`src/rtl/snn_mem_pkg.sv`:
```
// Shared constants and types for the spiking-network memory engines.
//   DATA_W  : weight / spike / current word width
//   ADDR_W  : memory address width
//   ACC_W   : signed accumulator width (DATA_W+10 covers 1023 terms)
//   SIZE_W  : width of the row/column size fields
//   state_t : sequencer states shared by the matrix engines
//   SAT_MAX / SAT_MIN : 16-bit signed current limits
package snn_mem_pkg;

    localparam int DATA_W = 16;
    localparam int ADDR_W = 14;
    localparam int ACC_W  = 26;
    localparam int SIZE_W = 10;

    localparam int SAT_MAX = 32767;
    localparam int SAT_MIN = -32768;

    typedef enum logic [2:0] {
        IDLE  = 3'd0,
        LOAD  = 3'd1,
        ACC   = 3'd2,
        FLUSH = 3'd3,
        WRITE = 3'd4
    } state_t;

endpackage

```
`src/rtl/sat_narrow.sv`:
```
// Combinational signed saturation from IN_W to OUT_W bits.
//   din  : signed wide value
//   dout : din clamped to [-(2^(OUT_W-1)), 2^(OUT_W-1)-1]
module sat_narrow #(
    parameter int IN_W  = 26,
    parameter int OUT_W = 16
) (
    input  logic signed [IN_W-1:0]  din,
    output logic signed [OUT_W-1:0] dout
);

    localparam logic signed [OUT_W-1:0] MAX_V = {1'b0, {(OUT_W-1){1'b1}}};
    localparam logic signed [OUT_W-1:0] MIN_V = {1'b1, {(OUT_W-1){1'b0}}};

    // The value fits when every bit from the sign down to the narrow
    // result's sign bit agrees.
    logic [IN_W-OUT_W:0] top_bits;
    assign top_bits = din[IN_W-1:OUT_W-1];

    always_comb begin
        dout = din[OUT_W-1:0];
        if (!((top_bits == '0) || (top_bits == '1))) begin
            dout = din[IN_W-1] ? MIN_V : MAX_V;
        end
    end

endmodule

```
`src/rtl/matrix_spike_mac.sv`:
```
// Synaptic-current stage: current[i] = sum_j W[i][j] * spike[j], saturated to
// DATA_W bits and written to the buffer the LIF layer reads.
//   clk, reset (async, active low)
//   start / done          : request pulse (IDLE only) / idle indicator
//   src1_*                : weight matrix base, N rows, K columns, read port
//   src2_*                : spike vector base, read port (bit 0 is the spike)
//   dest_*                : current buffer base and write port
// Read data returns one cycle after its address. Each row takes K+3 cycles:
// LOAD, K ACC cycles (address issue overlapped with accumulation), FLUSH
// for the last returned word, and WRITE.
module matrix_spike_mac
    import snn_mem_pkg::*;
#(
    parameter int DATA_W = snn_mem_pkg::DATA_W,
    parameter int ADDR_W = snn_mem_pkg::ADDR_W,
    parameter int ACC_W  = snn_mem_pkg::ACC_W
) (
    input  logic                     clk,
    input  logic                     reset,
    input  logic                     start,
    output logic                     done,
    input  logic [ADDR_W-1:0]        src1_start_address,
    input  logic [ADDR_W-1:0]        src2_start_address,
    input  logic [SIZE_W-1:0]        src1_row_size,
    input  logic [SIZE_W-1:0]        src1_col_size,
    output logic [ADDR_W-1:0]        src1_address,
    input  logic signed [DATA_W-1:0] src1_readdata,
    output logic [ADDR_W-1:0]        src2_address,
    input  logic [DATA_W-1:0]        src2_readdata,
    input  logic [ADDR_W-1:0]        dest_start_address,
    output logic [ADDR_W-1:0]        dest_address,
    output logic signed [DATA_W-1:0] dest_writedata,
    output logic                     dest_write_en
);

    state_t state, nstate;

    logic [SIZE_W-1:0]        n_lat, k_lat;
    logic [SIZE_W-1:0]        row_i, col_j;
    logic [ADDR_W-1:0]        row_base, src2_base, dest_base;
    logic [ADDR_W-1:0]        addr1, addr2;
    logic signed [ACC_W-1:0]  acc, acc_nxt;
    logic                     rd_valid;   // address on the bus is a real request
    logic                     data_valid; // read data this cycle belongs to the row
    logic signed [DATA_W-1:0] wdata;
    logic signed [DATA_W-1:0] sat_val;
    logic                     start_ok;
    logic                     last_col, last_row;
    logic                     spike_unused;

    assign spike_unused = ^src2_readdata[DATA_W-1:1];

    assign start_ok = start && (src1_row_size != '0) && (src1_col_size != '0);
    assign last_col = (col_j == k_lat - 1'b1);
    assign last_row = (row_i == n_lat - 1'b1);

    always_comb begin
        acc_nxt = acc;
        if (data_valid && src2_readdata[0]) begin
            acc_nxt = acc + {{(ACC_W-DATA_W){src1_readdata[DATA_W-1]}}, src1_readdata};
        end
    end

    sat_narrow #(
        .IN_W  (ACC_W),
        .OUT_W (DATA_W)
    ) u_sat (
        .din  (acc_nxt),
        .dout (sat_val)
    );

    always_ff @(posedge clk or negedge reset) begin
        if (!reset) state <= IDLE;
        else        state <= nstate;
    end

    always_comb begin
        nstate = state;
        case (state)
            IDLE:    if (start_ok) nstate = LOAD;
            LOAD:    nstate = ACC;
            ACC:     if (last_col) nstate = FLUSH;
            FLUSH:   nstate = WRITE;
            WRITE:   nstate = last_row ? IDLE : LOAD;
            default: nstate = IDLE;
        endcase
    end

    always_ff @(posedge clk or negedge reset) begin
        if (!reset) begin
            done       <= 1'b1;
            n_lat      <= '0;
            k_lat      <= '0;
            row_i      <= '0;
            col_j      <= '0;
            row_base   <= '0;
            src2_base  <= '0;
            dest_base  <= '0;
            addr1      <= '0;
            addr2      <= '0;
            acc        <= '0;
            rd_valid   <= 1'b0;
            data_valid <= 1'b0;
            wdata      <= '0;
        end else begin
            data_valid <= rd_valid;
            case (state)
                IDLE: begin
                    done <= 1'b1;
                    if (start_ok) begin
                        done      <= 1'b0;
                        n_lat     <= src1_row_size;
                        k_lat     <= src1_col_size;
                        row_i     <= '0;
                        col_j     <= '0;
                        row_base  <= src1_start_address;
                        src2_base <= src2_start_address;
                        dest_base <= dest_start_address;
                    end
                end
                LOAD: begin
                    addr1    <= row_base;
                    addr2    <= src2_base;
                    acc      <= '0;
                    rd_valid <= 1'b1;
                    col_j    <= '0;
                end
                ACC: begin
                    acc <= acc_nxt;
                    if (last_col) begin
                        rd_valid <= 1'b0;
                    end else begin
                        addr1 <= addr1 + 1'b1;
                        addr2 <= addr2 + 1'b1;
                        col_j <= col_j + 1'b1;
                    end
                end
                FLUSH: begin
                    acc   <= acc_nxt;
                    wdata <= sat_val;
                end
                WRITE: begin
                    if (!last_row) begin
                        row_i    <= row_i + 1'b1;
                        row_base <= row_base + ADDR_W'(k_lat);
                    end
                end
                default: ;
            endcase
        end
    end

    // Idle ports follow the live base inputs so they read as the base
    // addresses both out of reset and between jobs.
    assign src1_address   = (state == IDLE) ? src1_start_address : addr1;
    assign src2_address   = (state == IDLE) ? src2_start_address : addr2;
    assign dest_address   = (state == IDLE) ? dest_start_address
                                            : dest_base + ADDR_W'(row_i);
    assign dest_write_en  = (state == WRITE);
    assign dest_writedata = wdata;

endmodule

```
`config.mk`:
```
export PLATFORM = asap7
export DESIGN_NAME = matrix_spike_mac
export DESIGN_NICKNAME = d
export VERILOG_FILES = /design/src/rtl/snn_mem_pkg.sv /design/src/rtl/sat_narrow.sv /design/src/rtl/matrix_spike_mac.sv
export SDC_FILE = /design/constraint.sdc
export NUM_CORES = 1
export LEC_CHECK = 0
export ABC_AREA = 0
export BUFFER_PORTS_ARGS = -buffer_cell BUFx2_ASAP7_75t_R
export CAP_MARGIN = 10
export CORE_MARGIN = 1
export CORE_UTILIZATION = 40
export CORNER = BC
export CTS_CLUSTER_SIZE = 8
export DETAILED_ROUTE_END_ITERATION = 12
export MAX_ROUTING_LAYER = M5
export SKIP_LAST_GASP = 1
export SYNTH_ARGS = -nofsm -noshare
export SYNTH_HDL_FRONTEND = slang
export SYNTH_SLANG_ARGS = --single-unit
```
`constraint.sdc`:
```
# times in ps, capacitances in fF
create_clock -name clk -period 420 [get_ports clk]
set_clock_uncertainty 20 [all_clocks]
set_input_delay 84 -clock clk [delete_from_list [all_inputs] [get_ports clk]]
set_output_delay 84 -clock clk [all_outputs]
set_load 3 [all_outputs]
```
---- Yosys cells after proc, flatten, opt, wreduce, memory -nomap -nowiden ----
Cells that the tools add are included.
word-level totals
  flip-flop bits (word level) ............. 158
  logic and storage cells ................. 80
  input port bits ......................... 97
operators by class
  equality and inequality tests ........... 11
  add/sub/neg operators ................... 9
  reduce and logical (&&, ||, !) cells .... 19
  multiplexer cells ....................... 26
operators by type and width
  kind                     number
  $mux W14                 7
  $pmux W14 S2             3
  $pmux W26 S2             1
  $mux W16                 2
  $mux W10                 3
  $pmux W10 S3             1
  $add A14 B1 Y14 const B  2
  $add A14 B10 Y14         2
  $add A26 B26 Y26         1
  $mux W26                 1
  $add A10 B1 Y10 const B  2
  $eq A10 B10 Y1           2
  $pmux W10 S2             1
  $reduce_bool A10 Y1      2
  $sub A10 B1 Y10 const B  2
  $pmux W3 S5              1
  $eq A11 B11 Y1 const B   1
  $logic_not A11 Y1        1
  $ne A2 B2 Y1 const B     4
  $reduce_and A2 Y1        4
  $eq A3 B2 Y1 const B     2
  $mux W3                  2
  $reduce_and A3 Y1        2
  $reduce_bool A2 Y1       3
  other kinds (9)          13

---- Longest topological paths before layout ----
Gate-level depths: netlist (run 1).
  depth in word-level cells ............... 5
  depth in mapped cells ................... 18

---- Modules after synthesis ----
From an unflattened synthesis (run 1), not the netlist that was laid out.
unflattened totals
  cells, all modules ...................... 1392
  area total of the unflattened synthesis .. 182.731 sq um
modules (own cells, without submodules)
  module            cells an instance  area an instance (sq um)  times used
  matrix_spike_mac  1364               179.713                   1
  sat_narrow        28                 3.018                     1

---- Least setup slack after synthesis (run 1) ----
No wires, ideal clock.
  kind .................................... reg2out
  start point ............................. reg row_i[0]
  end point ............................... out dest_address[13]
  path buffers ............................ 1
  arrival ................................. 364.9 ps
  slack ................................... -48.9 ps
  data required time ...................... 316.0 ps
  stages on the path, launching flop included .. 18
  path through ............................ DFFASRHQNx1 -> BUFx2 -> OR2x2 -> MAJx2 -> MAJx2 -> INVx1 -> FAx1 -> INVx1 -> FAx1 -> MAJx2 -> MAJx2 -> MAJx2 -> MAJx2 -> MAJx2 -> OR3x1 -> OR3x1 -> AND3x1 -> AO21x1
on the way
  longest elaborated chain between the ends .. 2
ends and longest elaborated chain
  item                    RTL line                 text
  start, declared         matrix_spike_mac.sv:39   logic [SIZE_W-1:0] row_i, col_j;
  start signal, assigned  matrix_spike_mac.sv:144  row_i <= row_i + 1'b1;
  $add A14 B10 Y14        matrix_spike_mac.sv:158  : dest_base + ADDR_W'(row_i);
  $mux W14                matrix_spike_mac.sv:157  assign dest_address = (state == IDLE) ? dest_start_address
  end, declared           matrix_spike_mac.sv:31   output logic [ADDR_W-1:0] dest_address,
No other way between the ends.

---- Worst setup path in the final report (run 1) ----
  start point ............................. reg row_i[0]
  end point ............................... out dest_address[12]
Same word-level chain as after synthesis.

==> impl_results.md, run 1 <==
* Crit path from: row_i[0]
* Clock sink count at ~160
* CTS Buffer Depth at 2
* Root Driver: BUFx4
* First-pass GRT wire length at 6448 um
* Crit path time final at 527.5 ps
* Drt total wl at 4197 um
* Synthesized area per cell at 0.1319 um^2
* Failing checks: negative setup slack
* Largest net degree at the start of global routing at 66
* Post-route DRC at 0
* RePlAce Congestion at between 0.6 and 0.7
* Worst Max-Slew Pin Slew at around 210 ps
* Hold path startpoint: dest_start_address[7]
* Final Hold Fails at 0
* Core ar. at between 400 and 500 um^2
* XOR/XNOR Fraction of Synth Area at 0.08821
* Area share of the largest cell type after synthesis at 0.3441
* Status: complete, but fails checks
* Inserted Diodes at 0
* Die area at 522.6 um^2
* CP delay by family, top: adder cells
* Detail Route Antenna Nets at 0
* CP most frequent cell: MAJx2
* Fin Hold WS at 9.433 ps
* Yosys warns at 1
* DP Area at 197.0 um^2
* Adder-cell share of the synthesized area at 0.03016
* Htree depth at 4
* Hold crit path type: in2reg
* Io pins at 157
* Fin area at 204.6 um^2
* P_sw at 0.0008001 W
* MaxCap Viol Count at 0
* CP max stage delay at around 43 ps
* Mapped Cells at 1320
* Routed len/inst at 2.311 um
* Simple-Gate Fraction of Synth Area at 0.2212
* Die W at 22.86 um
* Reg power frac at 0.287
* Row count at 76
* Die Y at 22.86 um
* Proportion of layout cells with a drive suffix above 1 at 0.3438
* PortBufs at 141
* Slowest-stage cell, CP: DFFASRHQNx1
* TritonCTS Buffers at 17
* Final setup violation count at 9
* Reg clk slew, reported paths at 14 ps
* RSZ-0062 raised after global routing: yes
* Count of pins over their slew limit at 0
* DP HPWL at 3126 um
* Routed vias/inst at 7.425
* Worst Path Max Fanout at 3
* Seq/Total Area, Yosys at 0.3441
* Pleak at 128.3 nW
* Initial DRC Count at 311
* Achievable frequency at 1896 MHz
* Effective utilization at floorplan at 0.4080
* Worst Setup End Kind: primary output
* Clk pwr share at 0.265
* Via count at 13.48k
* CTS tree: done
* Placed insts at 1773
* Later-pin clock latency in the skew report at approximately 67 ps
* Largest family of logic cells by synthesized area: compound AO/OA/AOI/OAI gates
* Count leader, synth: DFFASRHQNx1
* Number of distinct library cells after synthesis at 48
* Layout net count at 1757
* Ys flop type: DFFASRHQNx1
* Commonest cells in the netlist: 158 x DFFASRHQNx1, 153 x AO21x1, 137 x INVx1
* Detailed Routing Iterations Pass 1 at 4
* GR Overflow Total at 0
* Worst r2r src: acc[0]
* Critical Path RT at 316 ps
* Number of global-route vias before repair at 12.24k
* Critical path class: reg2out
* Pwr dens at 10180 nW/um^2
* Startpoint Class: flop
* Synth area leader: DFFASRHQNx1
* Post-synthesis register bit count at 158
* Worst setup margin at -107.5 ps
* Fin crit share at 1.256
* Sw Ratio at 0.3842
* Fillers at between 2k and 2.5k
* Worst VDD drop at 0.005445 V
* Combinational share of power at 0.449
* Area growth syn-to-layout at 17.56%
* Arr. time, crit path at 424 ps
* Pint at 0.001282 W
* Crit path cell chain: OR2x2 > MAJx2 > MAJx2 > INVx2 > FAx1 > INVx1 > FAx1 > MAJx2 > MAJx2 > MAJx2 > MAJx2 > MAJx2 > OR3x1 > BUFx3 > XOR2x2 > AO21x2 > BUFx6f
* Slew headroom at 0.3374
* Tot GR Track Use at 0.1252
* Post-Syn Area at 174.1 um^2
* Async SR Flop Fraction at 1.000
* CP bufs+invs at 4
* Post-layout util at 0.4796
* Non-Filler Instances at 1816
* Post-synthesis compound-gate area fraction at 0.2423
* Top post-synthesis cells by area: DFFASRHQNx1 34%, AO21x1 7.7%, XNOR2x2 5.9%
==> per-layer routing <==
layer / GRT usage / part of all wire / wire length [um] / up-vias
M1: - / - / - / 5066
M2: 0.2264 / 0.40 / 1673 / 7597
M3: 0.1923 / 0.50 / 2084 / 715
M4: 0.02588 / 0.080 / 337 / 105
M5: 0.02478 / 0.024 / 101 / 0
M6: - / 0 / 0 / 0
M7: - / 0 / 0 / -
==> stage by stage <==
step	setup WS, ps	setup TNS (ps)	total power [W]
CTS	-118.8	-665.6	0.002083
detailed placement	-43.13	-421.8	0.001529
finish	-107.5	-589.0	0.002082
floorplan	-40.28	-100.9	0.001327
global route	-126.5	-755.0	0.002150
global placement	-44.14	-413.9	0.001527
==> path summary, 6_finish.rpt <==
kind | cells past startpoint | to | slack [ps]
setup reg to reg | 15 | dest_writedata[10] | 15
hold / removal | 2 | dest_base[7] | 9
setup / recovery | 17 | dest_address[12] | -108
max in group asynchronous | 2 | addr1[4] | 258
hold reg to reg | 1 | data_valid | 13
min in group asynchronous | 1 | src2_base[1] | 11
==> cell families after synthesis <==
group                      after synthesis
and+or+nand+nor                        419
adders and majority gates               35
other                                    1
AOI/OAI and AO/OA                      387
buffers and inverters                  225
DFF                                    158
xor gates and xnor gates                95
==> sequential cells by signal, indices dropped and copies added (netlist names), 3 cells and up <==
name	count
acc	26
addr1	14
addr2	14
col_j	10
dest_base	14
dest_writedata	16
k_lat	10
n_lat	10
row_base	14
row_i	10
src2_base	14
state	3
==> timing repair <==
item,4_1_cts,5_1_grt
hold buffers,0,0
gates resized for setup,17,0
pin swaps,16,12
setup buffers,4,7
setup endpoints to repair,9,20
cloned,0,1
endpoints found under the hold margin,0,0
==> cells in the final DEF, fill, tap and decap left out, types with 9 or more instances in the layout <==
cell type	count
AND2x2	72
AND3x1	59
AND4x1	19
AO21x1	149
AO22x1	14
AO22x2	12
AO32x1	29
AOI21x1	33
BUFx10	16
BUFx2	131
BUFx3	98
BUFx6f	10
DFFASRHQNx1	158
FAx1	9
INVx1	135
MAJx2	26
NAND2x1	62
NOR2x1	75
OA211x2	11
OA21x2	50
OAI21x1	36
OAI22x1	28
OR2x2	22
OR3x1	49
OR4x1	31
OR5x1	12
TIEHIx1	158
XNOR2x2	64
XOR2x2	23
==> area by class of cell <==
cell class              instances  area [um^2]  area share
tie cells                     158        6.911     0.03378
well taps                     152        4.432     0.02166
flip-flops and latches        158        59.89      0.2927
clock buffers                  21        4.126     0.02017
multi-input cells             937        101.5      0.4959
inverters                     140        6.211     0.03035
clock inverters                11        1.983    0.009691
repair buffers                239        19.58     0.09570
==> power by group through the flow <==
stage	sequential (W)	combinational [W]	clock (W)
after floorplan	0.000560	0.000767	0
after global placement	0.000606	0.000921	0
after detailed placement	0.000606	0.000922	0
after CTS	0.000596	0.000926	0.000561
after global routing	0.000601	0.000971	0.000578
final	0.000597	0.000935	0.000551
Note: power is estimated with default switching activity, not from simulation.
==> inputs of run 2 (changes only) <==
--- a/config.mk
+++ b/config.mk
@@ -16,2 +16,3 @@
 export MAX_ROUTING_LAYER = M5
+export RECOVER_POWER = 25
 export SKIP_LAST_GASP = 1
--- a/constraint.sdc
+++ b/constraint.sdc
@@ -5,2 +5,2 @@
 set_output_delay 84 -clock clk [all_outputs]
-set_load 3 [all_outputs]
+set_load 2 [all_outputs]
==> impl_results.md, run 2 (synthesized netlist as in run 1, its figures left out) <==
* Status: complete, but fails checks
* Failing checks: negative setup slack
* Proportion of layout cells with a drive suffix above 1 at 0.3412
* Inserted Diodes at 0
* RSZ-0062 raised after global routing: yes
* Pwr dens at 10100 nW/um^2
* Later-pin clock latency in the skew report at 72 ps
* Final Hold Fails at 0
* Slew headroom at 0.4357
* Tot GR Track Use at 0.1254
* CTS tree: done
* CP max stage delay at 43 ps
* Worst setup margin at -111.3 ps
* FF-to-FF setup slack at 8 ps
* MaxCap Viol Count at 0
* CP most frequent cell: MAJx2
* Routed len/inst at between 2 and 2.5 um
* Crit path from: dest_base[0]
* Worst Max-Slew Pin Slew at 180.6 ps
* Detailed Routing Iterations Pass 1 at 4
* Via count at between 10k and 15k
* Placed insts at 1771
* Area growth syn-to-layout at 16.68%
* Htree depth at 4
* Fin crit share at 1.265
* Layout net count at 1755
* Effective utilization at floorplan at 0.4080
* Worst VDD drop at ~0.0046 V
* Reg clk slew, reported paths at 13 ps
* R2R depth at 13
* Detail Route Antenna Nets at 0
* Max reg flops at 26
* Critical Path RT at 316 ps
* First-pass GRT wire length at 6454 um
* Final setup TNS at -541.4 ps
* Io pins at roughly 160
* GR Overflow Total at 0
* Post-route DRC at 0
* Startpoint Class: flop
* Die W at 22.86 um
* Highest-count cells in the layout ignoring fill and taps: 158 x DFFASRHQNx1, 158 x TIEHIx1, 153 x AO21x1, 144 x BUFx2, 135 x INVx1
* Slowest-stage cell, CP: DFFASRHQNx1
* Die area at 522.6 um^2
* Die Y at 22.86 um
* Pleak at 126.8 nW
* Largest net degree at the start of global routing at 56
* Row count at between 70 and 80
* Core ar. at 426.6 um^2
* Non-Filler Instances at 1814
* Fin area at around 200 um^2
* Crit path cell chain: OR2x2 > MAJx2 > MAJx2 > INVx2 > FAx1 > INVx1 > FAx1 > MAJx2 > MAJx2 > MAJx2 > MAJx2 > MAJx2 > OR3x2 > OR3x1 > AND3x1 > AO21x1 > BUFx2
* Post-layout util at 0.4760
* Drt total wl at around 4200 um
* PortBufs at 141
* RePlAce Congestion at approximately 0.63
* Routed vias/inst at 7.423
* Arr. time, crit path at 427 ps
* Crit path time final at 531.3 ps
* Most flop-heavy register: acc
* Worst R2R End: addr2[6]
* Final setup violation count at 9
* Worst Setup End Kind: primary output
* CTS Buffer Depth at 2
* Hold crit path type: in2reg
* Initial DRC Count at 285
* Root Driver: BUFx4
* DP Area at approximately 200 um^2
* TritonCTS Buffers at 17
* Critical path class: reg2out
* Count of pins over their slew limit at 0
* CP Capture Point: dest_address[13]
* Worst r2r src: k_lat[1]
* Worst Path Max Fanout at 4
* DP HPWL at 3118 um
* Clock sink count at 158
* Number of global-route vias before repair at 12.05k
* Achievable frequency at 1882 MHz
==> run 2: power breakdown <==
part           leakage [nW]  internal, W  switching [W]  total, W
Sequential             18.1     0.000496       0.000101  0.000597
Combinational           104     0.000486       0.000442  0.000928
Clock                  4.44     0.000290       0.000236  0.000526
Total                   127      0.00127       0.000779   0.00205
==> run 2: stage by stage <==
step	total power, W	setup WS, ps	hold WS, ps
CTS	0.002050	-115.7	1.508
global placement	0.001519	-43.76	13.63
detailed placement	0.001521	-43.41	13.57
floorplan	0.001327	-38.08	11.98
finish	0.002051	-111.3	6.299
global route	0.002118	-127.0	0.04606
==> run 2: timing repair <==
action                                  CTS  global route
hold endpoints to repair                  0             5
setup buffers                             2             5
pin swaps                                 9             8
endpoints found under the setup margin    9            29
resized for setup                         8             4
cloned                                    0             1
hold buffers                              0             4
==> run 2: metal layers <==
layer	vias up	GRT usage	routed length (um)
M6	0	-	0
M7	-	-	0
M1	5059	-	-
M2	7599	0.2260	1663
M4	109	0.02897	357
M3	698	0.1917	2085
M5	0	0.02402	95
==> run 2: cell type report <==
cell class | instances | area, um^2
Multi-Input combinational cell | 937 | 101.6
Inverter | 140 | 6.211
Sequential cell | 158 | 59.89
Tap cell | 152 | 4.432
Timing Repair Buffer | 237 | 18.88
Clock buffer | 25 | 4.316
Tie cell | 158 | 6.911
Fill cell | 2306 | 223.5
Clock inverter | 7 | 0.8456
==> run 2: worst min path at each step <==
stage,from,slack (ps),endpoint,depth (start not counted)
3_5_place_dp,rd_valid,14,data_valid,1
6_report,src1_col_size[6],6,k_lat[6],2
2_1_floorplan,rd_valid,12,data_valid,1
5_1_grt,src1_col_size[6],0.05,k_lat[6],2
4_1_cts,reset,2,src2_base[2],1
3_3_place_gp,rd_valid,14,data_valid,1
==> run 2: worst max-delay path, delay by kind of cell, from the launching register on <==
kind,cells,cell delay [ps]
AND/OR/NAND/NOR,4,83
buffers and inverters,3,35
flip-flops,1,43
AO/OA/AOI/OAI,1,15
adder cells (fa/ha/maj),9,180
==> inputs of run 3 (changes only) <==
Settings changed: CELL_PAD_IN_SITES_DETAIL_PLACEMENT set to 1, CELL_PAD_IN_SITES_GLOBAL_PLACEMENT set to 1, PLACE_DENSITY_LB_ADDON set to 0.1.
==> impl_results.md, run 3 (synthesized netlist as in run 1, its figures left out) <==
* Placed insts at 1785
* Pwr dens at 10310 nW/um^2
* Final setup violation count at 9
* Status: complete, but fails checks
* Post-route DRC at 0
* Combinational share of power at 0.454
* Critical Path RT at 316 ps
* MaxCap Viol Count at 0
* P_sw at 0.0007908 W
* Via count at 13.57k
* Arr. time, crit path at 427 ps
* Fin crit share at 1.265
* Reg clk slew, reported paths at about 14 ps
* Htree depth at 4
* Tot GR Track Use at 0.1355
* Die area at 522.6 um^2
* Initial DRC Count at ~260
* Detailed Routing Iterations Pass 1 at 4
* PortBufs at 141
* Core ar. at 426.6 um^2
* Clock sink count at around 160
* Proportion of layout cells with a drive suffix above 1 at 0.3457
* Worst Setup End Kind: primary output
* Die Y at approximately 23 um
* CTS Buffer Depth at 2
* Critical path class: reg2out
* GR Overflow Total at 0
* Fillers at around 2.9k
* Max reg flops at 26
* RSZ-0062 raised after global routing: yes
* Worst Path Max Fanout at 3
* Failing checks: negative setup slack
* Later-pin clock latency in the skew report at 69 ps
* Most flop-heavy register: acc
* Startpoint Class: flop
* Detail Route Antenna Nets at 0
* Pleak at roughly 130 nW
* Highest-count cells in the layout ignoring fill and taps: 158 x DFFASRHQNx1, 158 x TIEHIx1, 153 x AO21x1, 136 x BUFx2, 135 x INVx1
* Area growth syn-to-layout at 17.58%
* CTS tree: done
* Number of global-route vias before repair at 12.99k
* Reg power frac at 0.282
* Count of pins over their slew limit at 0
* Io pins at 157
* RePlAce Congestion at 0.6059
* Worst Max-Slew Pin Slew at roughly 170 ps
* Hold crit path type: in2reg
* Non-Filler Instances at 1827
* Slew headroom at 0.4602
* Effective utilization at floorplan at 0.4080
* Worst VDD drop at approximately 0.0051 V
* Routed len/inst at between 2 and 2.5 um
* Routed vias/inst at 7.426
* DP HPWL at 3371 um
* TritonCTS Buffers at 17
* Fin Hold WS at 9.481 ps
* Drt total wl at ~4500 um
* Root Driver: BUFx4
* Largest net degree at the start of global routing at 91
* Worst setup margin at -111.4 ps
* Clk pwr share at 0.263
* Layout net count at 1768
* Achievable frequency at 1882 MHz
* Sw Ratio at 0.3749
* Final Hold Fails at 0
* Pint at 0.001318 W
* Inserted Diodes at 0
* Post-CTS Hold Buffers at 0
* Crit path time final at 531.4 ps
* Die W at about 23 um
* Final setup TNS at -609.9 ps
* Row count at 76
* First-pass GRT wire length at about 6900 um
==> run 3: cell types whose count changed in the layout (fill, tap and decap cells not counted), moves of 2 or more <==
cell,delta
BUFx3,+14
BUFx2,-8
BUFx6f,+3
INVx5,+3
BUFx12,+2
INVx4,-2
==> run 3: final cells by class <==
type / count / area (um^2) / share of cell area
multi-input combinational: 937 / 101.4 / 0.4955
sequential: 158 / 59.89 / 0.2927
timing repair buffer: 250 / 20.25 / 0.09895
tie: 158 / 6.911 / 0.03377
inverter: 140 / 6.211 / 0.03035
clock buffer: 23 / 4.491 / 0.02194
tap: 152 / 4.432 / 0.02166
clock inverter: 9 / 1.050 / 0.005129
==> run 3: path summary, 6_finish.rpt <==
check | start | endpoint | slack, ps | cells after the start
min | dest_start_address[7] | dest_base[7] | 9 | 2
min reg2reg | rd_valid | data_valid | 13 | 1
max in group asynchronous | reset | acc[0] | 234 | 2
min in group asynchronous | reset | src2_base[2] | 30 | 1
max | row_i[0] | dest_address[13] | -111 | 17
max reg2reg | acc[0] | dest_writedata[6] | 7 | 15
==> run 3: power groups by stage <==
stage	Combinational [W]	Sequential, W	Clock, W
floorplan	0.000767	0.000560	0
global placement	0.000945	0.000605	0
detailed placement	0.000949	0.000606	0
CTS	0.000954	0.000596	0.000564
global route	0.000996	0.000601	0.000584
finish	0.000958	0.000596	0.000556
==> run 3: stage by stage <==
stage                 util  cell area (um^2)  setup slack (ps)  power [W]
floorplan                -             181.0            -38.08   0.001327
global placement    0.4643             198.1            -45.53   0.001550
detailed placement  0.4643             198.1            -46.28   0.001555
CTS                 0.4784             204.1            -121.7   0.002113
global route        0.4797             204.7            -130.8   0.002181
finish              0.4797             204.7            -111.4   0.002109
==> run 3: worst max-delay path, stage by stage, from the launching register on <==
cell and delay (ps):
DFFASRHQNx1 43, OR2x2 21, MAJx2 19, MAJx2 20, INVx2 6, FAx1 12
INVx1 14, FAx1 18, MAJx2 25, MAJx2 22, MAJx2 21, MAJx2 22
MAJx2 22, OR3x1 27, OR3x1 22, AND3x1 13, AO21x1 17, BUFx3 15
==> run 3: timing repair <==
item	CTS	global route
pin swaps	15	16
cloned	0	1
endpoints found under the setup margin	9	22
resized for setup	10	1
setup buffers	4	6
==> run 3: per-layer routing <==
layer | track usage | part of all wire | up-vias | routed length (um)
M5 | 0.01975 | 0.018 | 0 | 82
M2 | 0.2296 | 0.39 | 7830 | 1738
M7 | - | 0 | - | 0
M6 | - | 0 | 0 | 0
M3 | 0.2239 | 0.53 | 564 | 2382
M4 | 0.03110 | 0.067 | 87 | 304
M1 | - | - | 5086 | -
